The PDK used here is ASAP7 with modified .lib files: the timing, capacitance and power values were changed, while the .lef, .gds and wire RC files are unchanged. All results below are for the modified .lib, and differ from what the original PDK gives.

<file path="src/rtl/ape_dec_ctrl.sv">
// APE decryption controller: sequences init beat, data beats and completion
// around an external combinational decryption core.
//
// Ports:
//   clk, error (async active-low reset), start, abort
//   key_i/tag/nblk        message parameters, latched on an accepted start
//   ct_valid/ct_ready/ct_data  ciphertext input stream
//   pt_valid/pt_ready/pt_data  plaintext output stream (registered)
//   core_*                drive / results of the external decryption core
//   busy, done, fin_vc    status and final Vc value
module ape_dec_ctrl #(
    parameter int RATE = 34,
    parameter int CAP  = 16,
    parameter int CW   = 8
) (
    input  logic            clk,
    input  logic            error,
    input  logic            start,
    input  logic            abort,
    input  logic [63:0]     key_i,
    input  logic [CAP-1:0]  tag,
    input  logic [CW-1:0]   nblk,
    input  logic            ct_valid,
    output logic            ct_ready,
    input  logic [RATE-1:0] ct_data,
    output logic            pt_valid,
    input  logic            pt_ready,
    output logic [RATE-1:0] pt_data,
    output logic            core_rst_n,
    output logic [63:0]     core_key,
    output logic [CAP-1:0]  core_tag,
    output logic [RATE-1:0] core_ctext,
    output logic [CAP-1:0]  core_vc,
    output logic [RATE-1:0] core_prev,
    input  logic [RATE-1:0] core_dout,
    input  logic [CAP-1:0]  core_vc_l,
    input  logic [RATE-1:0] core_prev_l,
    output logic            busy,
    output logic            done,
    output logic [CAP-1:0]  fin_vc
);

    typedef enum logic [1:0] {IDLE, INIT, RUN, DONE} state_t;

    state_t          state, state_n;
    logic [63:0]     key_r;
    logic [CAP-1:0]  tag_r;
    logic [CW-1:0]   cnt;
    logic [CAP-1:0]  vc_reg;
    logic [RATE-1:0] prev_reg;
    logic            ct_acc;
    logic            pt_hs;
    logic            finish;

    assign core_key   = key_r;
    assign core_tag   = tag_r;
    assign core_ctext = ct_data;
    assign core_vc    = vc_reg;
    assign core_prev  = prev_reg;
    assign busy       = (state != IDLE);
    assign core_rst_n = (state == RUN);

    // Abort masks ready so a simultaneous beat is never consumed.
    always_comb begin
        ct_ready = 1'b0;
        unique case (state)
            INIT:    ct_ready = !abort;
            RUN:     ct_ready = (!pt_valid || pt_ready) && !abort;
            default: ct_ready = 1'b0;
        endcase
    end

    assign ct_acc = ct_valid && ct_ready;
    assign pt_hs  = pt_valid && pt_ready;

    always_ff @(posedge clk or negedge error) begin
        if (!error) state <= IDLE;
        else        state <= state_n;
    end

    always_comb begin
        state_n = state;
        finish  = 1'b0;
        unique case (state)
            IDLE: if (start) state_n = INIT;
            INIT: if (ct_acc) state_n = (cnt == '0) ? DONE : RUN;
            RUN:  if (ct_acc && cnt == CW'(1)) state_n = DONE;
            DONE: begin
                if (!pt_valid) begin
                    finish  = 1'b1;
                    state_n = IDLE;
                end
            end
            default: state_n = IDLE;
        endcase
        if (abort) begin
            state_n = IDLE;
            finish  = 1'b0;
        end
    end

    always_ff @(posedge clk or negedge error) begin
        if (!error) begin
            key_r    <= '0;
            tag_r    <= '0;
            cnt      <= '0;
            vc_reg   <= '0;
            prev_reg <= '0;
            pt_valid <= 1'b0;
            pt_data  <= '0;
            done     <= 1'b0;
            fin_vc   <= '0;
        end else begin
            done <= 1'b0;
            if (abort) begin
                pt_valid <= 1'b0;
                cnt      <= '0;
            end else begin
                if (state == IDLE && start) begin
                    key_r <= key_i;
                    tag_r <= tag;
                    cnt   <= nblk;
                end
                if (ct_acc && state == INIT) begin
                    vc_reg   <= core_vc_l;
                    prev_reg <= core_prev_l;
                end
                // A new beat refills the buffer even while it drains.
                if (ct_acc && state == RUN) begin
                    pt_data  <= core_dout;
                    pt_valid <= 1'b1;
                    vc_reg   <= core_vc_l;
                    prev_reg <= ct_data;
                    cnt      <= cnt - CW'(1);
                end else if (pt_hs) begin
                    pt_valid <= 1'b0;
                end
                if (finish) begin
                    done   <= 1'b1;
                    fin_vc <= vc_reg;
                end
            end
        end
    end

endmodule

</file>
<file path="config.mk">
export PLATFORM = asap7
export DESIGN_NAME = ape_dec_ctrl
export DESIGN_NICKNAME = d
export VERILOG_FILES = /design/src/rtl/ape_dec_ctrl.sv
export SDC_FILE = /design/constraint.sdc
export NUM_CORES = 1
export LEC_CHECK = 0
export ABC_AREA = 1
export BUFFER_PORTS_ARGS = -buffer_cell BUFx2_ASAP7_75t_R
export CORE_ASPECT_RATIO = 1.2
export CORE_MARGIN = 1.2
export CORE_UTILIZATION = 54
export CORNER = TC
export CTS_CLUSTER_DIAMETER = 30
export DETAILED_ROUTE_END_ITERATION = 7
export HOLD_SLACK_MARGIN = 3.0
export PLACE_DENSITY = 0.95
export SLEW_MARGIN = 5
export SYNTH_ARGS = -nofsm -noshare
export SYNTH_HDL_FRONTEND = slang
export SYNTH_SLANG_ARGS = --single-unit
export TC_NLDM_LIB_FILES = /design/modified/asap7sc7p5t_AO_RVT_TT_nldm_211120.lib /design/modified/asap7sc7p5t_INVBUF_RVT_TT_nldm_220122.lib /design/modified/asap7sc7p5t_OA_RVT_TT_nldm_211120.lib /design/modified/asap7sc7p5t_SIMPLE_RVT_TT_nldm_211120.lib /design/modified/asap7sc7p5t_SEQ_RVT_TT_nldm_220123.lib
</file>
<file path="constraint.sdc">
# times in ps, capacitances in fF
create_clock -name clk -period 430 [get_ports clk]
set_input_delay 86 -clock clk [delete_from_list [all_inputs] [get_ports clk]]
set_output_delay 86 -clock clk [all_outputs]
set_load 1 [all_outputs]
</file>
<file path="asap7_excerpts/config.mk">
# Some lines of asap7/config.mk
# The design's config.mk overrides what is set with ?=.
export DONT_USE_CELLS          = *x1p*_ASAP7* *xp*_ASAP7*
export DONT_USE_CELLS          += SDF* ICG*
export IO_PLACER_H             ?= M4
export IO_PLACER_V             ?= M5
export PLACE_DENSITY ?= 0.60
export MIN_ROUTING_LAYER       ?= M2
export MIN_CLK_ROUTING_LAYER   ?= M4
export MAX_ROUTING_LAYER       ?= M7
</file>
<file path="asap7_excerpts/tech.lef">
# Some lines of asap7/lef/asap7_tech_1x_201209.lef
LAYER M2
  TYPE ROUTING ;
  DIRECTION HORIZONTAL ;
  WIDTH 0.018 ;
  PITCH 0.045 0.036 ;
END M2
LAYER M3
  TYPE ROUTING ;
  DIRECTION VERTICAL ;
  PITCH 0.036 ;
  WIDTH 0.018 ;
END M3
LAYER M4
  TYPE ROUTING ;
  DIRECTION HORIZONTAL ;
  PITCH 0.048 ;
  WIDTH 0.024 ;
END M4
LAYER M5
  TYPE ROUTING ;
  DIRECTION VERTICAL ;
  PITCH 0.048 ;
  WIDTH 0.024 ;
END M5
LAYER M6
  TYPE ROUTING ;
  DIRECTION HORIZONTAL ;
  PITCH 0.064 ;
  WIDTH 0.032 ;
END M6
LAYER M7
  TYPE ROUTING ;
  DIRECTION VERTICAL ;
  PITCH 0.064 ;
  WIDTH 0.032 ;
  TYPE ROUTING ;
  DIRECTION VERTICAL ;
END M7
# Some lines of asap7/lef/asap7sc7p5t_28_R_1x_220121a.lef
SITE asap7sc7p5t
  CLASS CORE ;
  SIZE 0.054 BY 0.270 ;
END asap7sc7p5t
</file>
<file path="asap7_excerpts/setRC.tcl">
# Some lines of asap7/setRC.tcl
# Resistance in kohm and capacitance in fF, per um of wire. Final timing uses extracted values instead.
set_layer_rc -layer M2 -resistance 4.62311E-02 -capacitance 1.84542E-01
set_layer_rc -layer M3 -resistance 3.63251E-02 -capacitance 1.53955E-01
set_layer_rc -layer M4 -resistance 2.03083E-02 -capacitance 1.89434E-01
set_layer_rc -layer M5 -resistance 1.93005E-02 -capacitance 1.71593E-01
set_layer_rc -layer M6 -resistance 1.18619E-02 -capacitance 1.76146E-01
set_layer_rc -layer M7 -resistance 1.25311E-02 -capacitance 1.47030E-01
set_wire_rc -signal -resistance 3.23151E-02 -capacitance 1.73323E-01
set_wire_rc -clock -resistance 5.13971E-02 -capacitance 1.44549E-01
</file>
<file path="asap7_excerpts/modified/cells.lib">
/* modified .lib (not the original values) */
/* An excerpt, not the whole library; the values are the modified ones that the flow read. Cells:
   for some kinds of gate, the type with the most instances after synthesis (run 1). It also covers
   part of the worst setup path after layout (run 1). Delay tables are given for some arcs of that
   path, cut to the rows and columns near its slews and loads. Further tables are examples, with
   their first few index points only. All files have the units and conditions of the first.
   Everything else is left out. */
/* /design/modified/asap7sc7p5t_AO_RVT_TT_nldm_211120.lib (modified) */
library (asap7sc7p5t_AO_RVT_TT_nldm_211120) {
  delay_model : table_lookup;
  capacitive_load_unit (1,ff);
  leakage_power_unit : "1pW";
  time_unit : "1ps";
  voltage_unit : "1V";
  nom_voltage : 0.7;
  lu_table_template (delay_template_7x7_x1) {
    variable_1 : input_net_transition;
    variable_2 : total_output_net_capacitance;
  }
  power_lut_template (power_template_7x7_x1) {
    variable_1 : input_transition_time;
    variable_2 : total_output_net_capacitance;
  }
  cell (AO21x1_ASAP7_75t_R) {
    area : 0.08748;
    leakage_power () {
      value : 100.706;
    }
    pin (Y) {
      direction : output;
      function : "(A1 * A2) + (B)";
      internal_power () {
        related_pin : "B";
        when : "(!A1 * !A2)";
        rise_power (power_template_7x7_x1) {
          index_1 ("5, 10");
          index_2 ("0.72, 1.44");
          values ( \
            "0.0747933, 0.0777932", \
            "0.0717149, 0.0745454" \
          );
        }
      }
    }
    pin (A1) {
      direction : input;
      capacitance : 0.45038;
    }
    pin (A2) {
      direction : input;
      capacitance : 0.461716;
    }
    pin (B) {
      direction : input;
      capacitance : 0.462297;
    }
  }
  cell (AOI21x1_ASAP7_75t_R) {
    area : 0.11664;
    pin (Y) {
      direction : output;
      function : "(!A1 * !B) + (!A2 * !B)";
      timing () {
        related_pin : "A2";
        timing_sense : negative_unate;
        timing_type : combinational;
        cell_rise (delay_template_7x7_x1) {
          index_1 ("20, 40, 80, 160");
          index_2 ("2.88, 5.76, 11.52");
          values ( \
            "18.9383, 28.2156, 46.7038", \
            "23.1062, 32.6363, 51.1377", \
            "29.4205, 40.6396, 60.0983", \
            "38.3609, 52.2958, 75.7693" \
          );
        }
      }
    }
    pin (A1) {
      direction : input;
      capacitance : 0.901141;
    }
    pin (A2) {
      direction : input;
      capacitance : 0.780264;
    }
    pin (B) {
      direction : input;
      capacitance : 0.91884;
    }
  }
}
/* /design/modified/asap7sc7p5t_INVBUF_RVT_TT_nldm_220122.lib (modified) */
library (asap7sc7p5t_INVBUF_RVT_TT_nldm_211120) {
  lu_table_template (delay_template_7x7_x1) {
    variable_1 : input_net_transition;
    variable_2 : total_output_net_capacitance;
  }
  cell (BUFx2_ASAP7_75t_R) {
    area : 0.0729;
    leakage_power () {
      value : 128.24;
    }
    pin (Y) {
      direction : output;
      function : "A";
      timing () {
        related_pin : "A";
        timing_sense : positive_unate;
        timing_type : combinational;
        cell_rise (delay_template_7x7_x1) {
          index_1 ("5, 10");
          index_2 ("1.44, 2.88, 5.76");
          values ( \
            "12.5115, 14.9611, 19.3753", \
            "13.8249, 16.223, 20.7181" \
          );
        }
      }
    }
    pin (A) {
      direction : input;
      capacitance : 0.480851;
    }
  }
  cell (INVx1_ASAP7_75t_R) {
    area : 0.04374;
    leakage_power () {
      value : 48.0893;
    }
    pin (Y) {
      direction : output;
      function : "!A";
    }
    pin (A) {
      direction : input;
      capacitance : 0.51454;
    }
  }
  cell (INVx2_ASAP7_75t_R) {
    area : 0.05832;
    pin (Y) {
      direction : output;
      function : "!A";
      timing () {
        related_pin : "A";
        timing_sense : negative_unate;
        timing_type : combinational;
        cell_rise (delay_template_7x7_x1) {
          index_1 ("20, 40, 80, 160");
          index_2 ("11.52, 23.04, 46.08, 92.16");
          values ( \
            "19.2677, 32.8641, 60.1752, 114.688", \
            "23.7601, 37.3076, 64.548, 119.287", \
            "32.3214, 46.4869, 73.7196, 128.328", \
            "44.4491, 63.4248, 92.2464, 146.269" \
          );
        }
        cell_fall (delay_template_7x7_x1) {
          index_1 ("40, 80, 160");
          index_2 ("23.04, 46.08, 92.16");
          values ( \
            "32.0354, 54.3511, 99.1434", \
            "40.7416, 62.9736, 107.65", \
            "55.026, 80.5698, 125.285" \
          );
        }
      }
    }
    pin (A) {
      direction : input;
      capacitance : 0.990032;
    }
  }
}
/* /design/modified/asap7sc7p5t_OA_RVT_TT_nldm_211120.lib (modified) */
library (asap7sc7p5t_OA_RVT_TT_nldm_211120) {
  lu_table_template (delay_template_7x7_x1) {
    variable_1 : input_net_transition;
    variable_2 : total_output_net_capacitance;
  }
  cell (OAI21x1_ASAP7_75t_R) {
    area : 0.11664;
    leakage_power () {
      value : 224.136;
    }
    pin (Y) {
      direction : output;
      function : "(!A1 * !A2) + (!B)";
      timing () {
        related_pin : "A1";
        timing_sense : negative_unate;
        timing_type : combinational;
        cell_rise (delay_template_7x7_x1) {
          index_1 ("5, 10");
          index_2 ("0.72, 1.44");
          values ( \
            "8.57523, 10.9406", \
            "9.83434, 12.2234" \
          );
        }
      }
    }
    pin (A1) {
      direction : input;
      capacitance : 1.32376;
    }
    pin (A2) {
      direction : input;
      capacitance : 1.13347;
    }
    pin (B) {
      direction : input;
      capacitance : 1.48832;
    }
  }
}
/* /design/modified/asap7sc7p5t_SIMPLE_RVT_TT_nldm_211120.lib (modified) */
library (asap7sc7p5t_SIMPLE_RVT_TT_nldm_211120) {
  lu_table_template (delay_template_7x7_x1) {
    variable_1 : input_net_transition;
    variable_2 : total_output_net_capacitance;
  }
  power_lut_template (power_template_7x7_x1) {
    variable_1 : input_transition_time;
    variable_2 : total_output_net_capacitance;
  }
  cell (AND3x1_ASAP7_75t_R) {
    area : 0.08748;
    leakage_power () {
      value : 95.722;
    }
    pin (Y) {
      direction : output;
      function : "(A * B * C)";
      internal_power () {
        related_pin : "C";
        rise_power (power_template_7x7_x1) {
          index_1 ("5, 10, 20");
          index_2 ("0.72, 1.44, 2.88");
          values ( \
            "0.0701894, 0.0732511, 0.076542", \
            "0.0678812, 0.0708027, 0.0741133", \
            "0.0644785, 0.0671291, 0.0687736" \
          );
        }
      }
    }
    pin (A) {
      direction : input;
      capacitance : 0.672321;
    }
    pin (B) {
      direction : input;
      capacitance : 0.630437;
    }
    pin (C) {
      direction : input;
      capacitance : 0.629611;
    }
  }
  cell (AND5x2_ASAP7_75t_R) {
    area : 0.2916;
    pin (Y) {
      direction : output;
      function : "(A * B * C * D * E)";
      timing () {
        related_pin : "A";
        timing_sense : positive_unate;
        timing_type : combinational;
        cell_rise (delay_template_7x7_x1) {
          index_1 ("80, 160, 320");
          index_2 ("23.04, 46.08");
          values ( \
            "58.4565, 86.9693", \
            "64.5941, 93.4346", \
            "72.527, 101.175" \
          );
        }
      }
    }
    pin (A) {
      direction : input;
      capacitance : 1.13705;
    }
    pin (B) {
      direction : input;
      capacitance : 1.08183;
    }
    pin (C) {
      direction : input;
      capacitance : 1.11471;
    }
    pin (D) {
      direction : input;
      capacitance : 1.08028;
    }
    pin (E) {
      direction : input;
      capacitance : 1.06582;
    }
  }
  cell (NAND2x1_ASAP7_75t_R) {
    area : 0.08748;
    leakage_power () {
      value : 105.833;
    }
    pin (Y) {
      direction : output;
      function : "(!A) + (!B)";
      timing () {
        related_pin : "A";
        timing_sense : negative_unate;
        timing_type : combinational;
        cell_fall (delay_template_7x7_x1) {
          index_1 ("20, 40");
          index_2 ("0.72, 1.44");
          values ( \
            "7.12659, 8.8044", \
            "8.85901, 10.9271" \
          );
        }
      }
      timing () {
        related_pin : "B";
        timing_sense : negative_unate;
        timing_type : combinational;
        cell_rise (delay_template_7x7_x1) {
          index_1 ("5, 10, 20, 40");
          index_2 ("0.72, 1.44");
          values ( \
            "5.64073, 7.69334", \
            "6.80854, 8.82296", \
            "8.91663, 11.2425", \
            "11.9099, 15.0832" \
          );
        }
      }
    }
    pin (A) {
      direction : input;
      capacitance : 1.12881;
    }
    pin (B) {
      direction : input;
      capacitance : 1.12898;
    }
  }
  cell (NOR2x1_ASAP7_75t_R) {
    area : 0.08748;
    leakage_power () {
      value : 137.866;
    }
    pin (Y) {
      direction : output;
      function : "(!A * !B)";
      timing () {
        related_pin : "A";
        timing_sense : negative_unate;
        timing_type : combinational;
        cell_rise (delay_template_7x7_x1) {
          index_1 ("5, 10, 20");
          index_2 ("0.72, 1.44, 2.88");
          values ( \
            "7.50189, 9.76969, 14.2373", \
            "8.71725, 11.003, 15.4938", \
            "10.6469, 13.1903, 17.7052" \
          );
        }
      }
    }
    pin (A) {
      direction : input;
      capacitance : 1.2517;
    }
    pin (B) {
      direction : input;
      capacitance : 1.27147;
    }
  }
  cell (OR3x1_ASAP7_75t_R) {
    area : 0.08748;
    leakage_power () {
      value : 151.143;
    }
    pin (Y) {
      direction : output;
      function : "(A) + (B) + (C)";
      timing () {
        related_pin : "A";
        timing_sense : positive_unate;
        timing_type : combinational;
        cell_rise (delay_template_7x7_x1) {
          index_1 ("5, 10");
          index_2 ("0.72, 1.44");
          values ( \
            "9.44634, 11.6191", \
            "10.6361, 12.8048" \
          );
        }
      }
    }
    pin (A) {
      direction : input;
      capacitance : 0.603339;
    }
    pin (B) {
      direction : input;
      capacitance : 0.564123;
    }
    pin (C) {
      direction : input;
      capacitance : 0.564415;
    }
  }
  cell (TIEHIx1_ASAP7_75t_R) {
    area : 0.04374;
    leakage_power () {
      value : 1.28018;
    }
    pin (H) {
      direction : output;
      function : "1";
    }
  }
  cell (XOR2x2_ASAP7_75t_R) {
    area : 0.16038;
    leakage_power () {
      value : 370.907;
    }
    pin (Y) {
      direction : output;
      function : "(A * !B) + (!A * B)";
      timing () {
        related_pin : "A";
        timing_sense : positive_unate;
        timing_type : combinational;
        when : "!B";
        cell_rise (delay_template_7x7_x1) {
          index_1 ("5, 10");
          index_2 ("1.44, 2.88");
          values ( \
            "14.1104, 16.5034", \
            "14.8493, 17.2407" \
          );
        }
      }
    }
    pin (A) {
      direction : input;
      capacitance : 0.755086;
    }
    pin (B) {
      direction : input;
      capacitance : 0.797065;
    }
  }
}
/* /design/modified/asap7sc7p5t_SEQ_RVT_TT_nldm_220123.lib (modified) */
library (asap7sc7p5t_SEQ_RVT_TT_nldm_220123) {
  lu_table_template (delay_template_7x7) {
    variable_1 : input_net_transition;
    variable_2 : total_output_net_capacitance;
  }
  power_lut_template (passive_power_template_7x1) {
    variable_1 : input_transition_time;
  }
  cell (DFFASRHQNx1_ASAP7_75t_R) {
    area : 0.37908;
    leakage_power () {
      value : 251.043;
    }
    pin (QN) {
      direction : output;
      function : "IQN";
      timing () {
        related_pin : "CLK";
        timing_sense : non_unate;
        timing_type : rising_edge;
        cell_fall (delay_template_7x7) {
          index_1 ("5, 10, 20");
          index_2 ("5.76, 11.52");
          values ( \
            "48.3872, 61.356", \
            "49.4247, 62.3964", \
            "51.4426, 64.4154" \
          );
        }
      }
    }
    pin (CLK) {
      direction : input;
      capacitance : 0.546221;
      internal_power () {
        when : "(!D * !RESETN * !SETN * !QN)";
        rise_power (passive_power_template_7x1) {
          index_1 ("5, 10");
          values ( \
            "0.259004, 0.256185" \
          );
        }
      }
    }
    pin (D) {
      direction : input;
      capacitance : 0.662781;
    }
    pin (RESETN) {
      direction : input;
      capacitance : 0.872952;
    }
    pin (SETN) {
      direction : input;
      capacitance : 1.27375;
    }
    ff (IQN,IQNN) {
      clear : "!SETN";
      clocked_on : "CLK";
      next_state : "!D";
      preset : "!RESETN";
    }
  }
}
</file>
(results with the modified .lib)
After elaboration in Yosys (flattened, before gate mapping)

Cells that the tools add are included.

Input bits: 212
Output and inout bits: 219
Logic and storage cells: 64
Register bits after elaboration: 192

Reduce and logical (&&, ||, !) cells: 21
Muxes and demuxes: 23
Bitwise operators: 1
Eq/ne operators: 8
Add/subtract/negate cells: 1

Operators by type and width:

| cell                | count |
|---|---|
| $mux 34             | 2 |
| $mux 16             | 2 |
| $mux 8              | 3 |
| $mux 2              | 5 |
| $mux 1              | 9 |
| $ne 3x3->1 const B  | 3 |
| $eq 8x1->1 const B  | 1 |
| $logic_not 8->1     | 1 |
| $pmux 2 s4          | 1 |
| $reduce_and 2->1    | 4 |
| $sub 8x1->8 const B | 1 |
| $logic_and 1x1->1   | 7 |
| $reduce_bool 3->1   | 2 |
| $eq 2x2->1 const B  | 2 |
| $reduce_and 4->1    | 1 |
| $reduce_bool 2->1   | 2 |
| $ne 3x2->1 const B  | 1 |
| $eq 2x1->1 const B  | 1 |
| $logic_not 1->1     | 2 |
| $logic_not 2->1     | 1 |
| $pmux 1 s2          | 1 |
| $logic_or 1x1->1    | 1 |
| $not 1->1           | 1 |

Longest topological paths before layout

Gate-level depths: netlist (run 1).

Depth after elaboration: 9
Gate-level depth with buffers: 9

Least setup slack after synthesis (run 1)

Ideal clock, no wire load.

Path kind: input port to output port
From: in abort
To: out ct_ready
Slack: 202.8 ps
Buffers on the path: 1
Arrival time: 141.2 ps
Data required time: 344.0 ps
Stages: 4
Cells stage by stage: BUFx3 INVx2 AND2x2 AND2x2

Longest elaborated chain between the ends: 3

RTL lines:

| element           | line   | RTL |
|---|---|---|
| from (decl)       | 19     | `input logic abort,` |
| $logic_not 1->1 * | 67, 68 |  |
| $logic_and 1x1->1 | 68     | `RUN: ct_ready = (!pt_valid \|\| pt_ready) && !abort;` |
| $pmux 1 s2 *      | 66     | `unique case (state)` |
| to (decl)         | 24     | `output logic ct_ready,` |

Every way passes the cells marked *; elsewhere a longest branch is shown, timed or not.

Worst setup path in the final report (run 1)

From: reg state[1]
To: reg cnt[0]

Longest elaborated chain between the ends: 6
Elaborated cells on any way between the ends: 10

RTL lines:

| element                                  | line    | RTL |
|---|---|---|
| from (decl)                              | 45      | `state_t state, state_n;` |
| from (signal assigned)                   | 78      | `else state <= state_n;` |
| $eq 2x2->1 or $eq 2x1->1 (tied branches) | 66, 129 |  |
| $pmux 1 s2                               | 66      |  |
| $logic_and 1x1->1                        | 73      | `assign ct_acc = ct_valid && ct_ready;` |
| $logic_and 1x1->1                        | 129     | `if (ct_acc && state == RUN) begin` |
| $mux 8                                   | 129     |  |
| $mux 8                                   | 115     | `if (abort) begin` |
| to (signal assigned)                     | 122     | `cnt <= nblk;` |
| to (signal assigned)                     | 134     | `cnt <= cnt - CW'(1);` |
| to (decl)                                | 48      | `logic [CW-1:0] cnt;` |

Several ways; a longest one is shown, not always the timed one.
A chain may end at the register's enable or synchronous reset.

The excerpt's cells in the synthesized netlist (run 1)

Instances and area:

| cell type        | count | area (um^2) |
|---|---|---|
| AO21x1           | 203   | 17.758 |
| INVx1            | 198   | 8.661 |
| DFFASRHQNx1      | 192   | 72.783 |
| AND3x1           | 120   | 10.498 |
| BUFx2            | 78    | 5.686 |
| NAND2x1          | 41    | 3.587 |
| NOR2x1           | 19    | 1.662 |
| OAI21x1          | 15    | 1.750 |
| XOR2x2           | 5     | 0.802 |
| INVx2            | 5     | 0.292 |
| OR3x1            | 3     | 0.262 |
| AOI21x1          | 2     | 0.233 |
| AND5x2           | 1     | 0.292 |
| TIEHIx1          | 1     | 0.044 |
| other types (12) | 131   | 12.889 |
| all cells        | 1014  | 137.198 |

Slew, load and delay along the final worst setup path (run 1)

Loads are pin plus wire capacitance. Wire resistance can move a delay away from a plain table lookup.

Path kind: flip-flop to flip-flop
Clock arrival at the launching flip-flop: 60.7 ps

Arc by arc:

| cell type   | timing arc | edge in and out | wire delay to the input (ps) | slew at the input (ps) | fanout | output load (fF) | arc delay (ps) |
|---|---|---|---|---|---|---|---|
| DFFASRHQNx1 | CLK->QN    | rise->fall      | 0.0                          | 14.2                   | 7      | 8.00             | 54.7 |
| INVx2       | A->Y       | fall->rise      | 1.0                          | 45.0                   | 37     | 30.82            | 40.8 |
| AND5x2      | A->Y       | rise->rise      | 0.9                          | 92.9                   | 47     | 40.25            | 71.0 |
| INVx2       | A->Y       | rise->fall      | 17.0                         | 136.3                  | 36     | 23.09            | 48.1 |
| AOI21x1     | A2->Y      | fall->rise      | 6.2                          | 68.7                   | 3      | 3.59             | 30.2 |
| NAND2x1     | A->Y       | rise->fall      | 0.2                          | 38.7                   | 1      | 1.30             | 10.3 |
| NAND2x1     | B->Y       | fall->rise      | 0.1                          | 10.2                   | 1      | 0.74             | 6.9 |

Arrival time: 348.2 ps
Data required time: 476.0 ps
Slack: 127.8 ps

(results with the modified .lib)
==> out/metrics.cfg, run 1 <==
[clocking]
cts_tree = built
cts_root_buf = BUFx4
htree_levels = 4
holdBufCountCts = 0
clk_pin_slew_worst_paths_ps = 14
cts_buffer_depth = 2
cts_buffers = 17
cts_setup_buffers = 0
insertion_delay_ps = 61
cts_num_sinks = 192
cts_resized = 0

[sta]
maxSlewHeadroom = 0.128
setup_viol = 0
fin_crit_sh = 0.703
drv_slew = 0
fmax_mhz = 3310
worstMarginPinSlew_ps = 279
period_minus_slack_ps = 302
rsz0062_at_grt = false
fin_setup_tns_ps = 0
skew_ps = 6.44
hold_violations = 0

[worst_setup_path]
endpoint_kind = register
r2r_end = cnt[0]
cp_max_fo = 47
worst-r2r-cell-count = 6
worstSetupEndpoint = cnt[0]
worstPathArrival_ps = 348
crit_type = reg -> reg
ff2ff_setup_slack_ps = 128
worstPathRequired_ps = 476
critPathLaunch = state[1]
crit_path_start_kind = register
rr_startpoint = state[1]

[placed_design]
port_buffers = 430
routabilityCongestion = 0.579
hpwlAfterDp_mm = 2.71

[status]
status = finished clean

[drt]
viasPerCell = 6.40
drtPass1Iterations = 4
wire_per_inst_microns = 2.05
drt_wl_total_mm = 3.50
ant_nets = 0
vias = 10900
drcViolationCount = 0
drt_iter0_markers = 194

[yosys]
yosys_warnings = 1
synth_seq_cells = 192
ys_top_cells_by_area = DFFASRHQNx1, AO21x1, AND3x1
synthCells = 1014
syn-cell-area_sq_um = 137
yosys.area.top_type = DFFASRHQNx1
synth_area_per_cell_sq_um = 0.135
post-synth-top-area-fraction = 0.530
seq_area_frac_synth = 0.530
ys_types = 26

[floorplan]
die_h_microns = 19.9
coreArea_sq_um = 250
io_pins = 431
rows = 64
die_w_microns = 17.0
dieArea_sq_um = 337
start_util = 0.549

[final_layout]
fillers = 1186
syn_to_final_growth_pct = 31.0
final_nets = 1777
final_common_cell = BUFx2
mostFrequentLayoutCells = BUFx2, AO21x1, INVx1, DFFASRHQNx1, TIEHIx1
drive_gt1_frac = 0.372
num_antenna_cells = 0

[global_routing]
grt.total_usage = 0.122
grt_pass1_wl_mm = 5.27
grt_max_degree = 84
gr-total-overflow = 0
grt_pass1_vias = 10300

[min_path]
hold_class = reg -> reg

[power]
ir_drop_v = 0.00437
power.density_mw_per_mm2 = 12300
power_mw = 2.21
power_leakage_nw = 117

[run]
maxCapViolCount = 0

## how the worst min path moves through the flow
stage,start,end,cells past startpoint
after floorplan,core_key[0],core_key[0],2
after global placement,core_tag[5],core_tag[5],2
after detailed placement,pt_data[0],pt_data[0],2
after CTS,abort,pt_valid,2
after global routing,abort,pt_valid,2
final,core_vc[5],fin_vc[5],2
## flip-flops by register name (all words and copies together) (netlist names)
register / flops
cnt: 8
core_key: 64
core_prev: 34
core_tag: 16
core_vc: 16
done: 1
fin_vc: 16
pt_data: 34
pt_valid: 1
state: 2
## report_power, final
group / switching [mW] / internal [mW] / leakage (nW) / total (mW)
sequential: 0.0808 / 0.822 / 28.0 / 0.903
clock: 0.218 / 0.168 / 8.23 / 0.386
combinational: 0.523 / 0.396 / 80.4 / 0.919
total: 0.822 / 1.39 / 117 / 2.21
## cells by family (layout without fill, tap and decap cells)
| kind of cell | Yosys count | after routing | share of synthesized area |
|---|---|---|---|
| other cells | 1 | 192 | 0.000319 |
| buf+inv | 300 | 671 | 0.124 |
| xor+xnor | 7 | 7 | 0.00829 |
| compound gates | 235 | 235 | 0.155 |
| flops | 192 | 192 | 0.530 |
| simple gates | 279 | 279 | 0.182 |
## area by class of cell
cell class,instances,area [sq um],area share
clock buffers,21,4.77,0.0265
clock inverters,9,1.49,0.00827
inverters,203,8.95,0.0498
multi-input cells,521,47.3,0.263
flip-flops and latches,192,72.8,0.405
well taps,128,3.73,0.0208
tie cells,192,8.40,0.0467
repair buffers,438,32.3,0.180
## through the flow
stage | area [sq um] | std cells | hold slack (ps) | util | worst slack [ps]
2_1_floorplan | 146 | 1205 | 44.6 | - | 203
3_3_place_gp | 174 | 1674 | 43.7 | 0.694 | 97.5
3_5_place_dp | 174 | 1674 | 43.7 | 0.694 | 93.3
4_1_cts | 180 | 1704 | 40.0 | 0.719 | 140
5_1_grt | 180 | 1704 | 39.1 | 0.719 | 114
6_report | 180 | 1704 | 41.8 | 0.719 | 128
## cell usage after synthesis
| master | number |
|---|---|
| AO21x2 | 15 |
| INVx1 | 198 |
| BUFx12f | 3 |
| XNOR2x2 | 1 |
| BUFx3 | 12 |
| AOI21x1 | 2 |
| INVx2 | 5 |
| DFFASRHQNx1 | 192 |
| XOR2x1 | 1 |
| OR3x2 | 1 |
| BUFx4f | 1 |
| NAND3x1 | 1 |
| AND2x2 | 90 |
| AND3x1 | 120 |
| NAND2x1 | 41 |
| XOR2x2 | 5 |
| AND4x1 | 2 |
| AO21x1 | 203 |
| BUFx6f | 3 |
| NOR2x1 | 19 |
| OAI21x1 | 15 |
| BUFx2 | 78 |
| NAND3x2 | 1 |
| OR3x1 | 3 |
| TIEHIx1 | 1 |
| AND5x2 | 1 |
## layer usage
metal,vias up,routed length [microns],GRT usage
M6,0,0,0
M4,231,543,0.0548
M1,4025,-,-
M5,0,248,0.0454
M3,1059,1630,0.241
M2,5592,1080,0.263
M7,-,0,0
## worst max-delay path: stages, from the launching register on
cell and delay (ps):
DFFASRHQNx1 55, INVx2 41, AND5x2 71, INVx2 48, AOI21x1 30, NAND2x1 10
NAND2x1 7
Note: power is estimated with default switching activity, not from simulation.
==> run 2: changes to the inputs <==
Settings changed: CORE_UTILIZATION 54 to 46, PLACE_DENSITY 0.95 to 0.87.
Clock period 430 ps to 265 ps, I/O delays scaled along.
(results with the modified .lib)
==> out/metrics.cfg, run 2 (synthesis gave the netlist of run 1 again) <==
[drt]
drcViolationCount = 0  ; unchanged
wl_m2_mm = 1.14  ; +5.7%
ant_nets = 0  ; unchanged
wire_per_inst_microns = 2.01  ; -1.9%
route.m4.wl_microns = 544  ; +0.18%
vias = 10900  ; -0.39%
m3WireLength_mm = 1.58  ; -2.5%
drt_wl_total_mm = 3.48  ; -0.43%
viasPerCell = 6.28  ; -1.9%
drtPass1Iterations = 4  ; unchanged
drt_iter0_markers = 385  ; +98%

[placed_design]
port_buffers = 430  ; unchanged
dpl-instance-area_sq_um = 175  ; +1.0%
hpwlAfterDp_mm = 2.76  ; +1.7%
routabilityCongestion = 0.564  ; -2.6%

[final_layout]
fin_area_sq_um = 183  ; +1.8%
final_nets = 1791  ; +0.79%
largest_reg_flops = 64  ; unchanged
final_common_cell = BUFx2
mostFrequentLayoutCells = BUFx2, AO21x1, INVx1, DFFASRHQNx1, TIEHIx1
num_antenna_cells = 0  ; unchanged
drive_gt1_frac = 0.379  ; +0.00631
syn_to_final_growth_pct = 33.4

[worst_setup_path]
cpPeakStageDelay_ps = 52  ; -19 ps
crit_path_start_kind = register
crit_buf_inv = 2  ; unchanged
cp_max_fo = 37  ; -21%
cp_slowest_cell = DFFASRHQNx1
crit_family = flip-flops
worstPathRequired_ps = 212  ; -264 ps
worstPathArrival_ps = 189  ; -159 ps
endpoint_kind = primary output
path_cells = BUFx3 -> NAND2x1 -> BUFx2
crit_type = reg -> out

[clocking]
holdBufCountCts = 0  ; unchanged
cts_buffers = 17  ; unchanged
htree_levels = 4  ; unchanged
insertion_delay_ps = 60  ; about the same
cts_num_sinks = 192  ; unchanged
cts_root_buf = BUFx4
cts_buffer_depth = 2  ; unchanged
cts_tree = built
cts_resized = 0  ; unchanged
clk_pin_slew_worst_paths_ps = 17  ; +3 ps
cts_setup_buffers = 0  ; unchanged

[min_path]
hold_class = in -> reg

[run]
maxCapViolCount = 0  ; unchanged

[floorplan]
die_h_microns = 21.3  ; +7.3%
coreArea_sq_um = 293  ; +17%
die_w_microns = 18.2  ; +7.2%
dieArea_sq_um = 387  ; +15%
io_pins = 431  ; unchanged
start_util = 0.469  ; -0.0800
rows = 69  ; +7.8%

[sta]
fin_setup_tns_ps = 0  ; unchanged
worstMarginPinSlew_ps = 198  ; -81.2 ps
fin_crit_sh = 0.913
hold_violations = 0  ; unchanged
drv_slew = 0  ; unchanged
period_minus_slack_ps = 242
setup_viol = 0  ; unchanged
skew_ps = 6.16  ; -0.277 ps
fmax_mhz = 4130
maxSlewHeadroom = 0.381  ; +0.254
rsz0062_at_grt = false

[power]
ir_drop_v = 0.00857  ; +96%
power.density_mw_per_mm2 = 19700  ; +61%
power_leakage_nw = 120  ; +2.8%

[global_routing]
grt_pass1_vias = 10100  ; -1.9%
grt_max_degree = 82  ; -2.4%
gr-total-overflow = 0  ; unchanged
grt_pass1_wl_mm = 5.32  ; +0.83%
grt.total_usage = 0.107  ; -0.0159

[status]
status = finished clean

[run 2: cell count changes in the layout (fill, tap and decap cells not counted), sizes merged]
cell	change
BUF	+16
CKINVDC	+5
INV	-5
[run 2: final cells by class]
class | instances | area (sq um)
sequential | 192 | 72.8
inverter | 203 | 8.95
clock inverter | 9 | 2.58
fill | 1518 | 110
tap | 138 | 4.02
timing repair buffer | 452 | 33.8
multi-input combinational | 521 | 47.3
clock buffer | 23 | 5.18
tie | 192 | 8.40
[run 2: final timing paths]
check	start	to	slack, ps	depth (start not counted)
worst max-delay path	state[0]	busy	23	3
worst min-delay path	abort	pt_valid	7	2
worst max register to register	state[1]	core_key[35]	64	4
worst min register to register	core_vc[3]	fin_vc[3]	40	2
max in group asynchronous	error	core_vc[12]	169	2
min in group asynchronous	error	core_key[2]	15	1
[run 2: layer usage]
layer | vias to the layer above | part of all wire | GRT usage
M1 | 4055 | - | -
M2 | 5651 | 0.33 | 0.237
M3 | 936 | 0.45 | 0.203
M4 | 218 | 0.16 | 0.0474
M5 | 2 | 0.061 | 0.0397
M6 | 2 | 0 | 0
M7 | - | 0 | 0
[run 2: per-stage QoR]
step,power (mW),setup WS [ps],util,instances,hold slack (ps)
finish,3.61,23.2,0.625,1730,7.17
global route,3.76,15.4,0.625,1730,3.37
CTS,3.64,20.0,0.625,1730,5.53
detailed placement,2.97,61.3,0.599,1698,43.6
global placement,2.94,63.2,0.599,1698,43.7
floorplan,2.45,89.8,-,1205,40.3
[run 2: power by group]
group	internal (mW)	total, mW	switching (mW)
combinational	0.647	1.49	0.846
clock	0.295	0.661	0.366
sequential	1.33	1.46	0.127
